This run uses the IHP SG13G2 PDK with a modified .lib file. The gates' delay, capacitance and power values were changed, so the results differ from those of the original IHP SG13G2. The other PDK files (.lef, .gds, wire RC) are unchanged.

$ cat config.mk
export PLATFORM = ihp-sg13g2
export DESIGN_NAME = pc_fetch_unit
export DESIGN_NICKNAME = d
export VERILOG_FILES = /design/src/rtl/pc_fetch_unit.sv
export SDC_FILE = /design/constraint.sdc
export NUM_CORES = 1
export LEC_CHECK = 0
export ABC_AREA = 1
export BUFFER_PORTS_ARGS = -buffer_cell sg13g2_buf_2
export CAP_MARGIN = 30
export CORE_MARGIN = 20
export CORE_UTILIZATION = 60
export CTS_CLUSTER_DIAMETER = 200
export DETAILED_ROUTE_END_ITERATION = 16
export GPL_TIMING_DRIVEN = 0
export LIB_FILES = /design/modified/sg13g2_stdcell_typ_1p20V_25C.lib
export PLACE_DENSITY = 0.87
export SYNTH_ARGS = -nofsm -noshare
export SYNTH_HDL_FRONTEND = slang
export SYNTH_SLANG_ARGS = --single-unit
$ cat constraint.sdc
create_clock -name clk -period 2.9 [get_ports clk]
set_clock_uncertainty 0.2 [all_clocks]
set_input_delay 0.29 -clock clk [delete_from_list [all_inputs] [get_ports clk]]
set_output_delay 0.29 -clock clk [all_outputs]
set_load 0.005 [all_outputs]
$ cat src/rtl/pc_fetch_unit.sv
// pc_fetch_unit: instruction fetch front end. It owns the fetch PC, keeps a small
// circular prefetch buffer of {addr, instr} pairs, and talks to a variable-latency
// instruction memory with at most one request in flight.
module pc_fetch_unit #(
   parameter int          DEPTH     = 2,
   parameter logic [31:0] RESET_PC  = 32'h0000_0000,
   parameter int          PAGE_BITS = 8
) (
   input  logic        clk,
   input  logic        rst_n,
   input  logic        PC_Write,
   input  logic        Redirect,
   input  logic [31:0] Redirect_Addr,
   output logic        IM_Req,
   output logic [31:0] IM_Addr,
   input  logic        IM_Ack,
   input  logic [31:0] IM_Data,
   output logic [31:0] Instr,
   output logic [31:0] Instr_Addr,
   output logic        Instr_Valid,
   output logic [31:0] Fetch_PC
);

   localparam int PW = $clog2(DEPTH);
   localparam int CW = PW + 1;
   localparam logic [CW-1:0]          DEPTH_C  = CW'(DEPTH);
   localparam logic [PAGE_BITS-3:0]   PAGE_ONE = (PAGE_BITS-2)'(1);

   typedef enum logic [1:0] {IDLE, REQ, DISCARD} state_t;

   state_t        state_q, state_d;
   logic [31:0]   fetch_pc_q, fetch_pc_d;
   logic          im_req_q, im_req_d;
   logic [31:0]   im_addr_q, im_addr_d;
   logic [PW-1:0] head_q, head_d;
   logic [PW-1:0] tail_q, tail_d;
   logic [CW-1:0] count_q, count_d;

   logic [31:0]   buf_addr_q [DEPTH];
   logic [31:0]   buf_data_q [DEPTH];

   logic          push, pop;
   logic [CW-1:0] count_upd;

   // Word increment that wraps inside the page; upper address bits are kept.
   function automatic logic [31:0] inc_pc(input logic [31:0] pc);
      logic [31:0] r;
      r = pc;
      r[PAGE_BITS-1:2] = pc[PAGE_BITS-1:2] + PAGE_ONE;
      r[1:0] = 2'b00;
      return r;
   endfunction

   // A redirect drops both the arriving word and the head consumption.
   assign push      = (state_q == REQ) && IM_Ack && !Redirect;
   assign pop       = (count_q != '0) && PC_Write && !Redirect;
   assign count_upd = count_q + CW'(push) - CW'(pop);

   // Next-state, request and buffer-pointer logic; redirect overrides everything.
   always_comb begin
      state_d    = state_q;
      fetch_pc_d = fetch_pc_q;
      im_req_d   = im_req_q;
      im_addr_d  = im_addr_q;
      head_d     = head_q;
      tail_d     = tail_q;
      count_d    = count_upd;

      if (push) begin
         tail_d     = tail_q + PW'(1);
         fetch_pc_d = inc_pc(fetch_pc_q);
      end
      if (pop) head_d = head_q + PW'(1);

      if (Redirect) begin
         head_d     = '0;
         tail_d     = '0;
         count_d    = '0;
         fetch_pc_d = Redirect_Addr & 32'hFFFF_FFFC;
         case (state_q)
            REQ: begin
               if (IM_Ack) begin
                  im_req_d = 1'b0;
                  state_d  = IDLE;
               end else begin
                  // The memory still owes us a word; keep the handshake alive.
                  state_d = DISCARD;
               end
            end
            DISCARD: begin
               if (IM_Ack) begin
                  im_req_d = 1'b0;
                  state_d  = IDLE;
               end
            end
            default: ;
         endcase
      end else begin
         case (state_q)
            IDLE: begin
               if (count_q < DEPTH_C) begin
                  im_req_d  = 1'b1;
                  im_addr_d = fetch_pc_q;
                  state_d   = REQ;
               end
            end
            REQ: begin
               if (IM_Ack) begin
                  if (count_upd < DEPTH_C) begin
                     // Back-to-back request for the following word.
                     im_addr_d = inc_pc(fetch_pc_q);
                  end else begin
                     im_req_d = 1'b0;
                     state_d  = IDLE;
                  end
               end
            end
            DISCARD: begin
               if (IM_Ack) begin
                  im_req_d = 1'b0;
                  state_d  = IDLE;
               end
            end
            default: state_d = IDLE;
         endcase
      end
   end

   // Control registers with synchronous active-low reset.
   always_ff @(posedge clk) begin
      if (!rst_n) begin
         state_q    <= IDLE;
         fetch_pc_q <= RESET_PC;
         im_req_q   <= 1'b0;
         im_addr_q  <= RESET_PC;
         head_q     <= '0;
         tail_q     <= '0;
         count_q    <= '0;
      end else begin
         state_q    <= state_d;
         fetch_pc_q <= fetch_pc_d;
         im_req_q   <= im_req_d;
         im_addr_q  <= im_addr_d;
         head_q     <= head_d;
         tail_q     <= tail_d;
         count_q    <= count_d;
      end
   end

   // Buffer storage; contents are only meaningful below count, so no reset.
   always_ff @(posedge clk) begin
      if (push) begin
         buf_addr_q[tail_q] <= im_addr_q;
         buf_data_q[tail_q] <= IM_Data;
      end
   end

   assign IM_Req      = im_req_q;
   assign IM_Addr     = im_addr_q;
   assign Fetch_PC    = fetch_pc_q;
   assign Instr_Valid = (count_q != '0);
   assign Instr       = Instr_Valid ? buf_data_q[head_q] : 32'h0;
   assign Instr_Addr  = Instr_Valid ? buf_addr_q[head_q] : 32'h0;

endmodule
$ cat ihp-sg13g2_excerpts/config.mk
# Some lines of ihp-sg13g2/config.mk
# The design's config.mk overrides what is set with ?=.
export DONT_USE_CELLS += \
sg13g2_lgcp_1 \
sg13g2_sighold \
sg13g2_slgcp_1 \
sg13g2_dfrbp_2
export CORE_MARGIN ?= 17.5
export PLACE_DENSITY ?= 0.65
export MIN_ROUTING_LAYER    ?= Metal2
export MAX_ROUTING_LAYER    ?= Metal5
$ cat ihp-sg13g2_excerpts/tech.lef
# Some lines of ihp-sg13g2/lef/sg13g2_tech.lef
LAYER Metal2
  TYPE ROUTING ;
  DIRECTION VERTICAL ;
  PITCH 0.48 ;
  WIDTH 0.20 ;
END Metal2
LAYER Metal3
  TYPE ROUTING ;
  DIRECTION HORIZONTAL ;
  PITCH 0.42 ;
  WIDTH 0.20 ;
END Metal3
LAYER Metal4
  TYPE ROUTING ;
  DIRECTION VERTICAL ;
  PITCH 0.48 ;
  WIDTH 0.20 ;
END Metal4
LAYER Metal5
  TYPE ROUTING ;
  DIRECTION HORIZONTAL ;
  PITCH 0.42 ;
  WIDTH 0.20 ;
END Metal5
# Some lines of ihp-sg13g2/lef/sg13g2_stdcell.lef
SITE CoreSite
  CLASS CORE ;
  SIZE 0.48 BY 3.78 ;
END CoreSite
$ cat ihp-sg13g2_excerpts/setRC.tcl
# Some lines of ihp-sg13g2/setRC.tcl
# kohm/um and pF/um, for estimates until the routed wires are extracted.
set_layer_rc -layer Metal2 -resistance 2.53519E-03 -capacitance 1.69121E-04
set_layer_rc -layer Metal3 -resistance 1.54329E-03 -capacitance 1.82832E-04
set_layer_rc -layer Metal4 -resistance 6.31424E-04 -capacitance 1.66454E-04
set_layer_rc -layer Metal5 -resistance 6.84051E-04 -capacitance 8.57431E-05
set_wire_rc -signal -resistance 2.07259E-03 -capacitance 1.73072E-04
set_wire_rc -clock -resistance 2.48603E-03 -capacitance 1.44812E-04
$ cat ihp-sg13g2_excerpts/modified/cells.lib
/* Modified .lib (not the original IHP SG13G2 values) */
/* Excerpt of the modified library that the flow read. It holds, for a selection of cell families,
   the type with the most instances after synthesis (run 1). Some cells of the worst setup path
   after synthesis (run 1) are included. Some of that path's arcs have their delay table, with only
   the index points near the path's slews and loads. Further tables are examples, with their first
   few index points only. Everything else is left out. */
/* /design/modified/sg13g2_stdcell_typ_1p20V_25C.lib (modified) */
library (sg13g2_stdcell_typ_1p20V_25C) {
  delay_model : table_lookup;
  capacitive_load_unit (1,pf);
  leakage_power_unit : "1pW";
  time_unit : "1ns";
  voltage_unit : "1V";
  input_threshold_pct_fall : 50;
  input_threshold_pct_rise : 50;
  nom_voltage : 1.2;
  output_threshold_pct_fall : 50;
  output_threshold_pct_rise : 50;
  slew_lower_threshold_pct_fall : 20;
  slew_lower_threshold_pct_rise : 20;
  slew_upper_threshold_pct_fall : 80;
  slew_upper_threshold_pct_rise : 80;
  power_lut_template (POWER_7x7ds1) {
    variable_1 : input_transition_time;
    variable_2 : total_output_net_capacitance;
  }
  lu_table_template (TIMING_DELAY_7x7ds1) {
    variable_1 : input_net_transition;
    variable_2 : total_output_net_capacitance;
  }
  power_lut_template (passive_POWER_7x1ds1) {
    variable_1 : input_transition_time;
  }
  cell (sg13g2_a21oi_1) {
    area : 9.072;
    cell_leakage_power : 199.19;
    pin (Y) {
      direction : "output";
      function : "!((A1*A2)+B1)";
      max_capacitance : 0.3;
      timing () {
        related_pin : "A1";
        timing_sense : negative_unate;
        timing_type : combinational;
        cell_rise (TIMING_DELAY_7x7ds1) {
          index_1 ("0.0186, 0.0966, 0.174");
          index_2 ("0.001, 0.0234, 0.039");
          values ( \
            "0.0647361, 0.24661, 0.370856", \
            "0.100254, 0.291404, 0.416234", \
            "0.119697, 0.329064, 0.455483" \
          );
        }
      }
      internal_power () {
        related_pin : "B1";
        rise_power (POWER_7x7ds1) {
          index_1 ("0.0186, 0.0966, 0.174");
          index_2 ("0.001, 0.0234, 0.039");
          values ( \
            "0.00178587, 0.00214219, 0.00210932", \
            "0.00173854, 0.00194401, 0.00198226", \
            "0.00186117, 0.00188305, 0.00193043" \
          );
        }
      }
    }
    pin (A1) {
      direction : "input";
      capacitance : 0.00346601;
    }
    pin (A2) {
      direction : "input";
      capacitance : 0.00350691;
    }
    pin (B1) {
      direction : "input";
      capacitance : 0.00331003;
    }
  }
  cell (sg13g2_buf_1) {
    area : 7.2576;
    cell_leakage_power : 152.237;
    pin (X) {
      direction : "output";
      function : "A";
      max_capacitance : 0.3;
    }
    pin (A) {
      direction : "input";
      capacitance : 0.00185598;
    }
  }
  cell (sg13g2_buf_8) {
    area : 23.5872;
    pin (X) {
      direction : "output";
      function : "A";
      max_capacitance : 2.4;
      timing () {
        related_pin : "A";
        timing_sense : positive_unate;
        timing_type : combinational;
        cell_fall (TIMING_DELAY_7x7ds1) {
          index_1 ("0.0186, 0.0966");
          index_2 ("0.001, 0.1872");
          values ( \
            "0.102126, 0.208306", \
            "0.162321, 0.270461" \
          );
        }
      }
    }
    pin (A) {
      direction : "input";
      capacitance : 0.00702394;
    }
  }
  cell (sg13g2_dfrbpq_1) {
    area : 48.9888;
    cell_leakage_power : 484.99;
    pin (Q) {
      direction : "output";
      function : "IQ";
      max_capacitance : 0.3;
      timing () {
        related_pin : "CLK";
        timing_sense : non_unate;
        timing_type : rising_edge;
        cell_rise (TIMING_DELAY_7x7ds1) {
          index_1 ("0.0186, 0.0966");
          index_2 ("0.001, 0.0234, 0.039");
          values ( \
            "0.256352, 0.363352, 0.43439", \
            "0.317968, 0.425911, 0.49714" \
          );
        }
      }
    }
    pin (CLK) {
      direction : "input";
      capacitance : 0.00227114;
      internal_power () {
        rise_power (passive_POWER_7x1ds1) {
          index_1 ("0.0186, 0.0966, 0.174");
          values ( \
            "0.0124829, 0.0120464, 0.0120762" \
          );
        }
      }
    }
    pin (D) {
      direction : "input";
      capacitance : 0.00116409;
    }
    pin (RESET_B) {
      direction : "input";
      capacitance : 0.00417106;
    }
    ff (IQ,IQN) {
      clear : "RESET_B'";
      clocked_on : "CLK";
      next_state : "D";
    }
  }
  cell (sg13g2_inv_1) {
    area : 5.4432;
    cell_leakage_power : 74.3438;
    pin (Y) {
      direction : "output";
      function : "!(A)";
      max_capacitance : 0.3;
    }
    pin (A) {
      direction : "input";
      capacitance : 0.00235131;
    }
  }
  cell (sg13g2_inv_4) {
    area : 10.8864;
    pin (Y) {
      direction : "output";
      function : "!(A)";
      max_capacitance : 1.2;
      timing () {
        related_pin : "A";
        timing_sense : negative_unate;
        timing_type : combinational;
        cell_rise (TIMING_DELAY_7x7ds1) {
          index_1 ("0.0186, 0.0966");
          index_2 ("0.001, 0.0936");
          values ( \
            "0.023394, 0.118173", \
            "0.0434924, 0.177554" \
          );
        }
      }
    }
    pin (A) {
      direction : "input";
      capacitance : 0.0092013;
    }
  }
  cell (sg13g2_mux2_1) {
    area : 18.144;
    cell_leakage_power : 263.583;
    pin (X) {
      direction : "output";
      function : "(!S*A0)+(S*A1)";
      max_capacitance : 0.3;
      timing () {
        related_pin : "A0";
        timing_sense : positive_unate;
        timing_type : combinational;
        cell_rise (TIMING_DELAY_7x7ds1) {
          index_1 ("0.0186, 0.0966, 0.174");
          index_2 ("0.001, 0.0234");
          values ( \
            "0.0925374, 0.175255", \
            "0.134134, 0.217242", \
            "0.162441, 0.246594" \
          );
        }
      }
    }
    pin (A0) {
      direction : "input";
      capacitance : 0.00219663;
    }
    pin (A1) {
      direction : "input";
      capacitance : 0.00227884;
    }
    pin (S) {
      direction : "input";
      capacitance : 0.00398974;
    }
  }
  cell (sg13g2_nand2_1) {
    area : 7.2576;
    cell_leakage_power : 74.746;
    pin (Y) {
      direction : "output";
      function : "!(A*B)";
      max_capacitance : 0.3;
    }
    pin (A) {
      direction : "input";
      capacitance : 0.00256848;
    }
    pin (B) {
      direction : "input";
      capacitance : 0.00265053;
    }
  }
  cell (sg13g2_nand2_2) {
    area : 10.8864;
    pin (Y) {
      direction : "output";
      function : "!(A*B)";
      max_capacitance : 0.6;
      timing () {
        related_pin : "A";
        timing_sense : negative_unate;
        timing_type : combinational;
        cell_fall (TIMING_DELAY_7x7ds1) {
          index_1 ("0.0186, 0.0966");
          index_2 ("0.001, 0.0468");
          values ( \
            "0.0394178, 0.182452", \
            "0.0691032, 0.241237" \
          );
        }
      }
    }
    pin (A) {
      direction : "input";
      capacitance : 0.00497654;
    }
    pin (B) {
      direction : "input";
      capacitance : 0.00508469;
    }
  }
  cell (sg13g2_nor2_1) {
    area : 7.2576;
    cell_leakage_power : 82.0943;
    pin (Y) {
      direction : "output";
      function : "!(A+B)";
      max_capacitance : 0.3;
      internal_power () {
        related_pin : "B";
        rise_power (POWER_7x7ds1) {
          index_1 ("0.0186, 0.0966, 0.174");
          index_2 ("0.001, 0.0234, 0.039");
          values ( \
            "0.00188939, 0.00224278, 0.0022449", \
            "0.00181883, 0.00202853, 0.00205858", \
            "0.00194916, 0.00200982, 0.00202593" \
          );
        }
      }
    }
    pin (A) {
      direction : "input";
      capacitance : 0.00261498;
    }
    pin (B) {
      direction : "input";
      capacitance : 0.00251039;
    }
  }
  cell (sg13g2_nor2_2) {
    area : 10.8864;
    pin (Y) {
      direction : "output";
      function : "!(A+B)";
      max_capacitance : 0.3;
      timing () {
        related_pin : "B";
        timing_sense : negative_unate;
        timing_type : combinational;
        cell_fall (TIMING_DELAY_7x7ds1) {
          index_1 ("0.0186, 0.0966, 0.174");
          index_2 ("0.001, 0.0234, 0.039");
          values ( \
            "0.0223255, 0.0537998, 0.073512", \
            "0.0436556, 0.0983663, 0.123667", \
            "0.0548974, 0.127536, 0.1599" \
          );
        }
      }
    }
    pin (A) {
      direction : "input";
      capacitance : 0.00499086;
    }
    pin (B) {
      direction : "input";
      capacitance : 0.00481972;
    }
  }
  cell (sg13g2_nor3_2) {
    area : 16.3296;
    pin (Y) {
      direction : "output";
      function : "!(A+B+C)";
      max_capacitance : 0.6;
      timing () {
        related_pin : "B";
        timing_sense : negative_unate;
        timing_type : combinational;
        cell_rise (TIMING_DELAY_7x7ds1) {
          index_1 ("0.0186, 0.0966");
          index_2 ("0.001, 0.0468");
          values ( \
            "0.0731082, 0.304416", \
            "0.100845, 0.337291" \
          );
        }
      }
    }
    pin (A) {
      direction : "input";
      capacitance : 0.00495333;
    }
    pin (B) {
      direction : "input";
      capacitance : 0.00494655;
    }
    pin (C) {
      direction : "input";
      capacitance : 0.00479179;
    }
  }
  cell (sg13g2_o21ai_1) {
    area : 9.072;
    cell_leakage_power : 167.165;
    pin (Y) {
      direction : "output";
      function : "!((A1+A2)*B1)";
      max_capacitance : 0.3;
      timing () {
        related_pin : "A1";
        timing_sense : negative_unate;
        timing_type : combinational;
        cell_rise (TIMING_DELAY_7x7ds1) {
          index_1 ("0.0186, 0.0966, 0.174");
          index_2 ("0.001, 0.0234, 0.039");
          values ( \
            "0.103604, 0.346622, 0.513025", \
            "0.14779, 0.39685, 0.563692", \
            "0.17652, 0.439836, 0.607288" \
          );
        }
      }
    }
    pin (A1) {
      direction : "input";
      capacitance : 0.00350641;
    }
    pin (A2) {
      direction : "input";
      capacitance : 0.00347422;
    }
    pin (B1) {
      direction : "input";
      capacitance : 0.00333802;
    }
  }
  cell (sg13g2_or2_1) {
    area : 9.072;
    cell_leakage_power : 158.555;
    pin (X) {
      direction : "output";
      function : "(A+B)";
      max_capacitance : 0.3;
      timing () {
        related_pin : "B";
        timing_sense : positive_unate;
        timing_type : combinational;
        cell_fall (TIMING_DELAY_7x7ds1) {
          index_1 ("0.0186, 0.0966, 0.174");
          index_2 ("0.001, 0.0234, 0.039");
          values ( \
            "0.0756943, 0.1327, 0.164253", \
            "0.10382, 0.161586, 0.193426", \
            "0.123768, 0.182868, 0.214912" \
          );
        }
      }
    }
    pin (A) {
      direction : "input";
      capacitance : 0.00192563;
    }
    pin (B) {
      direction : "input";
      capacitance : 0.00179175;
    }
  }
  cell (sg13g2_tiehi) {
    area : 7.2576;
    cell_leakage_power : 63.8727;
    pin (L_HI) {
      direction : "output";
      function : "1";
    }
  }
  cell (sg13g2_xnor2_1) {
    area : 14.5152;
    cell_leakage_power : 196.715;
    pin (Y) {
      direction : "output";
      function : "!(A^B)";
      max_capacitance : 0.3;
      timing () {
        related_pin : "A";
        timing_sense : non_unate;
        timing_type : combinational;
        cell_rise (TIMING_DELAY_7x7ds1) {
          index_1 ("0.0186, 0.0966, 0.174");
          index_2 ("0.001, 0.0234, 0.039");
          values ( \
            "0.0821381, 0.281487, 0.417284", \
            "0.123726, 0.33006, 0.466407", \
            "0.149561, 0.372014, 0.509539" \
          );
        }
      }
    }
    pin (A) {
      direction : "input";
      capacitance : 0.00556557;
    }
    pin (B) {
      direction : "input";
      capacitance : 0.00503743;
    }
  }
}
(results with the modified .lib)
## Yosys cells after proc, flatten, opt, wreduce, memory -nomap -nowiden

Memories as Yosys holds them, arrays and structs flattened. A register that Yosys moved wholly into a read port is not among the register bits.
Index checks and enable logic that the tools add are counted.

| operators by class | value |
|---|---|
| add/subtract/negate cells | 5 |
| magnitude comparators | 2 |
| equal/unequal tests | 10 |
| mux-type cells | 29 |
| bitwise operators | 2 |
| reductions and logical operators | 15 |

Operators by type and width:

| cell | number |
|---|---|
| two-way mux 32 bit | 6 |
| one-hot mux 32 bit (2 select lines) | 1 |
| two-way mux 1 bit | 12 |
| two-way mux 2 bit | 6 |
| AND reduction 5 bit | 2 |
| != test 3 bit, second input constant | 3 |
| two-way mux 8 bit | 1 |
| adder 6 x 1 -> 6 bit, second input constant | 1 |
| != test 2 bit, second input constant | 3 |
| one-hot mux 2 bit (3 select lines) | 1 |
| nonzero test 2 bit | 3 |
| logical AND 1 bit | 4 |
| less-than comparator 2 bit, second input constant | 2 |
| one-hot mux 2 bit (2 select lines) | 1 |
| AND reduction 4 bit | 1 |
| nonzero test 4 bit | 1 |
| OR reduction 2 bit | 2 |
| != test 3 x 1 -> 1 bit, second input constant | 1 |
| one-hot mux 1 bit (3 select lines) | 1 |
| adder 1 bit, second input constant | 2 |
| adder 2 x 1 -> 2 bit | 1 |
| equality test 2 x 1 -> 1 bit, second input constant | 1 |
| equality test 2 bit, second input constant | 1 |
| zero test 2 bit | 1 |
| other kinds (4) | 5 |

| word-level totals | value |
|---|---|
| bits in registers | 69 |
| RAM bits | 128 |
| input port bits | 69 |
| memories kept | 2 |

Memories:

| memory | words | width | read ports | clocked after Yosys merged registers in | wr ports | line | source |
|---|---|---|---|---|---|---|---|
| buf_addr_q | 2 | 32 | 1 | 1 | 1 | 39 | `logic [31:0] buf_addr_q [DEPTH];` |
| buf_data_q | 2 | 32 | 1 | 1 | 1 | 40 | `logic [31:0] buf_data_q [DEPTH];` |

## Longest topological paths before layout

Gate-level depths: netlist (run 1).

| depth | value |
|---|---|
| word-level depth | 10 |
| depth in mapped cells | 15 |
| gate-level depth less buffers | 13 |

## Worst setup path before layout (run 1)

No wires, ideal clock.

| timing | value |
|---|---|
| path kind | register to register |
| from | reg count_q[1] |
| to | reg im_addr_q[7], in the netlist IM_Addr[7] |
| library setup time | 217 ps |
| arrival time | 1521 ps |
| path slack | 962 ps |
| stages on the path, launching flop included | 16 |
| path buffers | 2 |
| clock period less this slack | 1938 ps |
| path through | dfrbpq_1 -> nor2_2 -> buf_8 -> inv_4 -> nand2_2 -> nor2_2 -> nor2_2 -> or2_1 -> nor2_2 -> nor2_2 -> nor2_2 -> nor2_2 -> nor2_2 -> buf_8 -> nor2_2 -> nor3_2 |

| on the way | value |
|---|---|
| longest elaborated chain between the ends | 7 |
| elaborated cells between the ends (all ways) | 10 |
| those cells by class | add/sub (2); order compare (2); eq/ne (2); reduce/logical (4) |

RTL lines:

| element | line | source |
|---|---|---|
| start, declared | 37 | `logic [CW-1:0] count_q, count_d;` |
| start signal, assigned | 146 | `count_q <= count_d;` |
| nonzero test 2 bit | - |  |
| net Instr_Valid | 20 | `output logic Instr_Valid,` |
| logical AND 1 bit (2 in a row) | 56 | `assign pop = (count_q != '0) && PC_Write && !Redirect;` |
| subtractor 2 x 1 -> 2 bit | 57 | `assign count_upd = count_q + CW'(push) - CW'(pop);` |
| less-than comparator 2 bit | 109 | `if (count_upd < DEPTH_C) begin` |
| != test 2 x 1 -> 1 bit (no line) | - |  |
| AND reduction 5 bit (no line) | - |  |
| end signal, assigned | 143 | `im_addr_q <= im_addr_d;` |
| end, declared | 34 | `logic [31:0] im_addr_q, im_addr_d;` |

The timed path passes the listed nets, and every way through them passes these cells.
A chain may end at the register's enable or synchronous reset.

## The excerpt's cells in the synthesized netlist (run 1)

Cells by type:

| cell type | number | area (um2) |
|---|---|---|
| nor2_1 | 334 | 2424.0 |
| dfrbpq_1 | 192 | 9405.8 |
| a21oi_1 | 131 | 1188.4 |
| inv_1 | 78 | 424.6 |
| buf_1 | 40 | 290.3 |
| nor3_2 | 32 | 522.5 |
| nor2_2 | 28 | 304.8 |
| buf_8 | 19 | 448.2 |
| nand2_1 | 11 | 79.8 |
| xnor2_1 | 6 | 87.1 |
| o21ai_1 | 4 | 36.3 |
| or2_1 | 3 | 27.2 |
| nand2_2 | 2 | 21.8 |
| mux2_1 | 1 | 18.1 |
| inv_4 | 1 | 10.9 |
| tiehi | 1 | 7.3 |
| types not in the excerpt (12) | 162 | 1494.9 |
| total | 1045 | 16792.1 |

## Slew, load and delay along the worst setup path after synthesis (run 1)

No wires, ideal clock.

| start of the path | value |
|---|---|
| path kind | register to register |
| clock arrival at the launching flip-flop | 0.0000 ns |

Arcs:

| cell type | arc | transitions | slew at the input (ns) | load (pF) | cell delay (ns) | output arrival (ns) |
|---|---|---|---|---|---|---|
| dfrbpq_1 | CLK -> Q | rise -> rise | 0.0000 | 0.0158 | 0.3124 | 0.3124 |
| nor2_2 | B -> Y | rise -> fall | 0.1216 | 0.0069 | 0.0632 | 0.3757 |
| buf_8 | A -> X | fall -> fall | 0.0420 | 0.0277 | 0.1355 | 0.5112 |
| inv_4 | A -> Y | fall -> rise | 0.0432 | 0.0101 | 0.0402 | 0.5514 |
| nand2_2 | A -> Y | rise -> fall | 0.0314 | 0.0076 | 0.0657 | 0.6171 |
| nor2_2 | A -> Y | fall -> rise | 0.0570 | 0.0099 | 0.0891 | 0.7062 |
| nor2_2 | A -> Y | rise -> fall | 0.0727 | 0.0076 | 0.0593 | 0.7656 |
| or2_1 | B -> X | fall -> fall | 0.0378 | 0.0072 | 0.0985 | 0.8640 |
| nor2_2 | B -> Y | fall -> rise | 0.0356 | 0.0101 | 0.0727 | 0.9367 |
| nor2_2 | B -> Y | rise -> fall | 0.0698 | 0.0047 | 0.0440 | 0.9808 |
| nor2_2 | B -> Y | fall -> rise | 0.0323 | 0.0050 | 0.0532 | 1.0340 |
| nor2_2 | B -> Y | rise -> fall | 0.0498 | 0.0110 | 0.0491 | 1.0831 |
| nor2_2 | B -> Y | fall -> rise | 0.0448 | 0.0214 | 0.1179 | 1.2010 |
| buf_8 | A -> X | rise -> rise | 0.1227 | 0.0471 | 0.1952 | 1.3961 |
| nor2_2 | B -> Y | rise -> fall | 0.0662 | 0.0050 | 0.0434 | 1.4395 |
| nor3_2 | B -> Y | fall -> rise | 0.0389 | 0.0012 | 0.0811 | 1.5206 |

| end of the path | value |
|---|---|
| arrival time | 1.5206 ns |
| data required time | 2.4827 ns |
| path slack | 0.9620 ns |

(results with the modified .lib)
==> results by group, run 1 <==
Hold path
  – HP Start: buf_data_q[1][7]
  – Hold Path Sink: buf_data_q[1][7]
  – Hold Path Class: reg -> reg
  – Hold path cells: 2

Worst setup path
  – R2r setup slk: about 0.18 ns
  – CP arrival: roughly 2.3 ns
  – Critical path class: reg -> out
  – Critical path's slowest cell: dfrbpq_1
  – Worst reg2reg path depth: 16
  – Required @ worst endpoint: approximately 2.4 ns
  – Critical path depth: 8
  – Critical Path Fanout Max: 8
  – Critical path capture point type: output port
  – Family with the most delay on the worst path: buffers and inverters
  – R2r endpoint: IM_Addr[5]
  – Crit path cell chain: buf_1, buf_4, inv_4, buf_1, buf_2, nor2_1, nor3_1, buf_2
  – CP peak stage delay: ~0.28 ns
  – CP bufs+invs: 6
  – Crit path launch type: flop
  – Reg2reg start: count_q[1]

Global route
  – Initial antenna violation count: 0
  – All-Layer GR Usage: 13.2%
  – Largest net degree at the start of global routing: 17
  – Vias in the first global route: 9048
  – Global route total overflow: 0
  – First-pass GRT wire length: roughly 64000 um

CTS
  – Clock sinks: 192
  – H-tree lvl count: 5
  – CTS Buf Count: 49
  – CTS tree: built
  – Clock Tree Buf Depth: 3
  – Root Buffer: buf_8
  – Skew-Pair Late Insertion Delay: 0.61 ns
  – Clock-pin slew on the worst setup and hold paths: ~0.040 ns

Drt
  – Via count: about 9.1k
  – DRT iter0 DRCs: 586
  – Wl on Metal2: about 23000 um
  – First-pass detailed-route iteration total: 4
  – Metal3 WL post-DR: about 17000 um
  – Post-detailed-route wirelength per cell: 26.6 um
  – Total Wirelength: ~43000 um
  – Vias per inst: about 5.7
  – Antenna-violating nets left: 0
  – Routed Metal4 length: ~2600 um
  – DRC viols: 0

Pwr
  – Power Density: ~350 mW/mm^2
  – Worst vdd ir: between 6 and 7 mV
  – P_leak: around 540 nW

Placed design
  – Dpl ws: -0.339 ns
  – DP Cell Count: between 1k and 1.5k
  – # port buffers: 189
  – RePlAce Congestion: 0.583
  – DP Wirelength: between 20000 and 30000 um
  – Placed Area: 0.0204 mm^2

Logic synthesis
  – #FFs+latches synth: roughly 190
  – Post-synthesis average cell area: 16.1 um^2
  – Seq/Total Area, Yosys: 56.0%
  – Syn Inst Count: 1045
  – Synthesized area: ~0.017 mm^2
  – Yosys top cell area share: ~56%
  – Synth area leaders: dfrbpq_1 (56%), nor2_1 (14%), a21oi_1 (7.1%)
  – Ys Warns: 1
  – Area leader, netlist: dfrbpq_1
  – Synth unique cells: 28

Die
  – Die W: between 200 and 250 um
  – Row count: 43
  – IO Pins: between 150 and 200
  – Die area: around 0.043 mm^2
  – Die height: about 210 um
  – Tap Cells: 0
  – Core area: approximately 0.027 mm^2
  – Starting Density: about three fifths

Finish
  – Share of layout cells above drive strength 1: 23.8%
  – Final #Nets: between 1.5k and 2k
  – Finished Layout Cells: 1616
  – Design Area, Final: approximately 0.023 mm^2
  – Most common cell after layout, fill and taps aside: nor2_1
  – Final Core Density: 85.6%
  – Area delta synth->final: 38.3%
  – N_diodes: 0
  – Most frequent cells in the layout: nor2_1 (334), buf_2 (229), tiehi (192), dfrbpq_1 (191), a21oi_1 (131)

STA
  – Worst-Margin Slew: roughly 0.42 ns
  – Max-fanout violation count: 1
  – Fin. max-slew vios: 0
  – Max Clk Rate: 365 MHz
  – Final Cycle Share: 94.5%
  – Final setup viols: 0
  – Setup TNS: 0 ns
  – Final hold violations: 0
  – Fin crit period: 2.74 ns
  – Slew headroom: 83.4%
  – Final worst setup slack: roughly 0.16 ns

Status
  – Failing checks: max-fanout violations
  – Outcome: finished, violations left

Run
  – Max_cap viols: 0
[layout make-up]
type / instances / area, um^2
tie cells: 198 / 1440
inverters: 81 / 455
repair buffers: 326 / 3440
clock buffers: 49 / 1500
multi-input cells: 692 / 6060
fillers: 862 / 3920
plain buffers: 78 / 922
flip-flops and latches: 192 / 9410
[how the worst max path moves through the flow]
stage                             to       start
floorplan                 IM_Addr[7]  count_q[1]
global placement      Instr_Addr[14]        flop
detailed placement  buf_data_q[0][7]      IM_Ack
CTS                   Instr_Addr[30]        flop
global route        buf_data_q[1][1]  state_q[0]
finish                     Instr[13]        flop
[worst register-to-register path, delay by kind of cell, from the launching register on]
kind	cells	stage delay (ns)
AND/OR/NAND/NOR	11	1.10
flip-flops	1	0.35
buffers and inverters	5	0.86
[kinds of logic (layout without fill, tap and decap cells)]
| logic type | after synthesis | count (layout) | share of synthesized area (%) |
|---|---|---|---|
| AO/OA/AOI/OAI | 142 | 142 | 7.78 |
| buffers and inverters | 159 | 534 | 8.14 |
| multiplexers | 1 | 1 | 0.108 |
| AND/OR/NAND/NOR | 542 | 542 | 27.3 |
| other | 2 | 198 | 0.0864 |
| flip-flops | 192 | 192 | 56.0 |
| XOR/XNOR | 7 | 7 | 0.605 |
[power breakdown]
part           internal (W)  switching, W
Combinational      0.000361      0.000536
Sequential          0.00490      0.000201
Clock               0.00133      0.000715
Total               0.00659       0.00145
[repair_timing]
item	4_1_cts	5_1_grt
setup buffers	0	0
gates resized for setup	20	37
hold buffers	67	0
endpoints found under the hold margin	101	0
setup endpoints to repair	148	144
[metrics by stage]
stage | power, W | hold slack (ns)
2_1_floorplan | 0.00560 | 0.238
6_report | 0.00804 | 0.278
4_1_cts | 0.00796 | 0.281
3_5_place_dp | 0.00591 | 0.257
3_3_place_gp | 0.00582 | 0.253
5_1_grt | 0.00830 | 0.304
[flip-flops by register name, summed over array words and instances (netlist names), named ones only]
name	flops
state_q	2
IM_Req	1
buf_data_q	64
head_q	1
count_q	2
buf_addr_q	60
IM_Addr	30
tail_q	1
Fetch_PC	30
[cells in the mapped netlist, drive strengths merged]
cell	number
nor2	362
dfrbpq	192
nor3	159
a21oi	131
inv	81
buf	78
nand2	13
xnor2	6
a22oi	5
o21ai	4
or2	3
nand2b	2
nor2b	2
a21o	1
a221oi	1
mux2	1
nor4	1
tiehi	1
tielo	1
xor2	1
[layer usage]
layer | vias up | share of wire [%] | global-route usage, %
Metal1 | 4467 | - | -
Metal2 | 4281 | 54 | 35.0
Metal3 | 383 | 40 | 18.6
Metal4 | 0 | 6.1 | 1.08
Metal5 | - | 0 | 0
Power figures use the tool's default switching activity.
==> run 2, diff against run 1 <==
==> constraint.sdc (replaced) <==
create_clock -name clk -period 2.9 [get_ports clk]
set_clock_uncertainty 0.2 [all_clocks]
set_input_delay 0.29 -clock clk [delete_from_list [all_inputs] [get_ports clk]]
set_output_delay 0.29 -clock clk [all_outputs]
set_load 0.02 [all_outputs]
(results with the modified .lib)
==> run 2 against run 1 <==
The run still ends with max-fanout violations unresolved. Sequential power hardly changed. Final cell count stayed put. Non-clock buffer count stayed put. Largest power group unchanged. Register-to-register slack hardly changed. Largest cell class unchanged.
==> results by group, run 2 (synthesis results as in run 1) <==
Pwr
  – Power Density: between 300 and 400 mW/mm^2
  – Switch share: 18.6%
  – Worst vdd ir: 6.40 mV
  – P_sw: roughly 0.0015 W
  – Sequential power share: 62.9%
  – Power, Total: 0.00810 W
  – Pint: 0.00659 W
  – P_leak: 539 nW
  – Comb pwr share: between 10% and 20%
  – Clock power frac: approximately a quarter

CTS
  – Skew-Pair Late Insertion Delay: a little over 0.6 ns
  – Root Buffer: buf_8
  – Clock Tree Buf Depth: 3
  – Clock-pin slew on the worst setup and hold paths: ~0.04 ns
  – Clock sinks: roughly 190
  – H-tree lvl count: 5
  – Post-CTS setup repair buffer count: 0
  – CTS tree: built
  – CTS Buf Count: a little under 50

STA
  – Max Clk Rate: about 370 MHz
  – Max-fanout violation count: 1
  – Final hold violations: 0
  – Fin. max-slew vios: 0
  – Fin crit period: ~2.7 ns
  – Slew headroom: 83.0%
  – Final worst setup slack: ~0.17 ns
  – Worst-Margin Slew: around 0.43 ns
  – Final Cycle Share: 94.1%
  – Fin Hold WS: between 0.2 and 0.3 ns
  – Final setup viols: 0

Global route
  – Vias in the first global route: a little over 9k
  – First-pass GRT wire length: ~64000 um
  – Largest net degree at the start of global routing: 17
  – Initial antenna violation count: 0
  – Global route total overflow: 0
  – All-Layer GR Usage: around an eighth

Status
  – Outcome: finished, violations left
  – Failing checks: max-fanout violations

Worst setup path
  – Critical Path Fanout Max: 8
  – Critical path class: reg -> out
  – Required @ worst endpoint: approximately 2.4 ns
  – Critical path capture point type: output port
  – Worst reg2reg path depth: 16
  – CP arrival: 2.24 ns
  – Crit path launch type: flop

Die
  – Die height: between 200 and 250 um
  – Starting Density: between 60% and 70%
  – Die area: 0.0430 mm^2
  – Tap Cells: 0
  – IO Pins: about 200
  – Row count: 43
  – Core area: 0.0272 mm^2
  – Die W: just over 200 um

Finish
  – N_diodes: 0
  – Most frequent cells in the layout: nor2_1 (334), buf_2 (227), tiehi (192), dfrbpq_1 (191), a21oi_1 (131)
  – Share of layout cells above drive strength 1: a little under a quarter
  – Area delta synth->final: 38.6%
  – Biggest regs: buf_data_q: 64 flops, buf_addr_q: 60 flops
  – Top reg by flops: buf_data_q
  – Final #Nets: around 1.7k
  – Final Core Density: 85.7%
  – Most common cell after layout, fill and taps aside: nor2_1
  – Fillers: 855
  – Max reg flops: 64

Drt
  – Antenna-violating nets left: 0
  – First-pass detailed-route iteration total: 4
  – DRT iter0 DRCs: slightly above 600
  – Total Wirelength: about 43000 um
  – Post-detailed-route wirelength per cell: around 27 um
  – Via count: 9132
  – Vias per inst: 5.65
  – DRC viols: 0

Hold path
  – Hold path cells: 2
  – Hold Path Class: reg -> reg

Placed design
  – # port buffers: ~190
  – DP Wirelength: 29400 um
  – Dpl ws: -0.339 ns
  – RePlAce Congestion: approximately 0.58

Run
  – Max_cap viols: 0
[run 2: cell types whose count changed in the layout (fill, tap and decap cells not counted)]
cell / change
buf_1: -1
buf_8: +3
buf_2: -2
[run 2: per-layer routing]
metal	global-route usage (%)	up-vias	wire length (um)
Metal1	-	4473	-
Metal2	35.0	4251	23000
Metal3	18.6	408	17200
Metal4	1.08	0	2850
Metal5	0	-	0
[run 2: worst max-delay path: stages (launching register included)]
cell and delay [ns]:
dfrbpq_2 0.35, nor2_2 0.07, buf_8 0.14, buf_4 0.19
buf_1 0.21, buf_2 0.24, nor3_1 0.19, buf_2 0.25
[run 2: final cells by class]
class	instances	area [um^2]	area share (%)
flip-flops and latches	192	9410	40.4
multi-input cells	692	6060	26.1
repair buffers	326	3480	15.0
clock buffers	49	1500	6.46
tie cells	198	1440	6.17
plain buffers	78	924	3.97
inverters	81	455	1.96
[run 2: worst paths after layout]
path                    startpoint          endpoint  slack [ns]
setup reg to reg        count_q[1]        IM_Addr[5]        0.19
hold / removal    buf_data_q[1][7]  buf_data_q[1][7]        0.28
hold reg to reg   buf_data_q[1][7]  buf_data_q[1][7]        0.28
setup / recovery        count_q[1]         Instr[13]        0.17
[run 2: power groups by stage]
stage | clock network (W) | registers (W) | logic (W)
4_1_cts | 0.00203 | 0.00509 | 0.000902
3_3_place_gp | 0 | 0.00511 | 0.000767
3_5_place_dp | 0 | 0.00514 | 0.000835
2_1_floorplan | 0 | 0.00512 | 0.000533
6_report | 0.00205 | 0.00510 | 0.000954
5_1_grt | 0.00216 | 0.00513 | 0.00106
[run 2: through the flow]
stage               TNS, ns  instances  area [um^2]
CTS                       0       1615        23100
detailed placement   -20.00       1499        20400
floorplan                 0       1241        18200
global placement          0       1430        19900
global route        -0.0753       1616        23300
finish                    0       1616        23300
[run 2: timing repair]
item / CTS / global route
cloned: 0 / 0
endpoints found under the hold margin: 101 / 0
gates resized for setup: 24 / 40
hold buffers: 67 / 0
endpoints found under the setup margin: 151 / 144
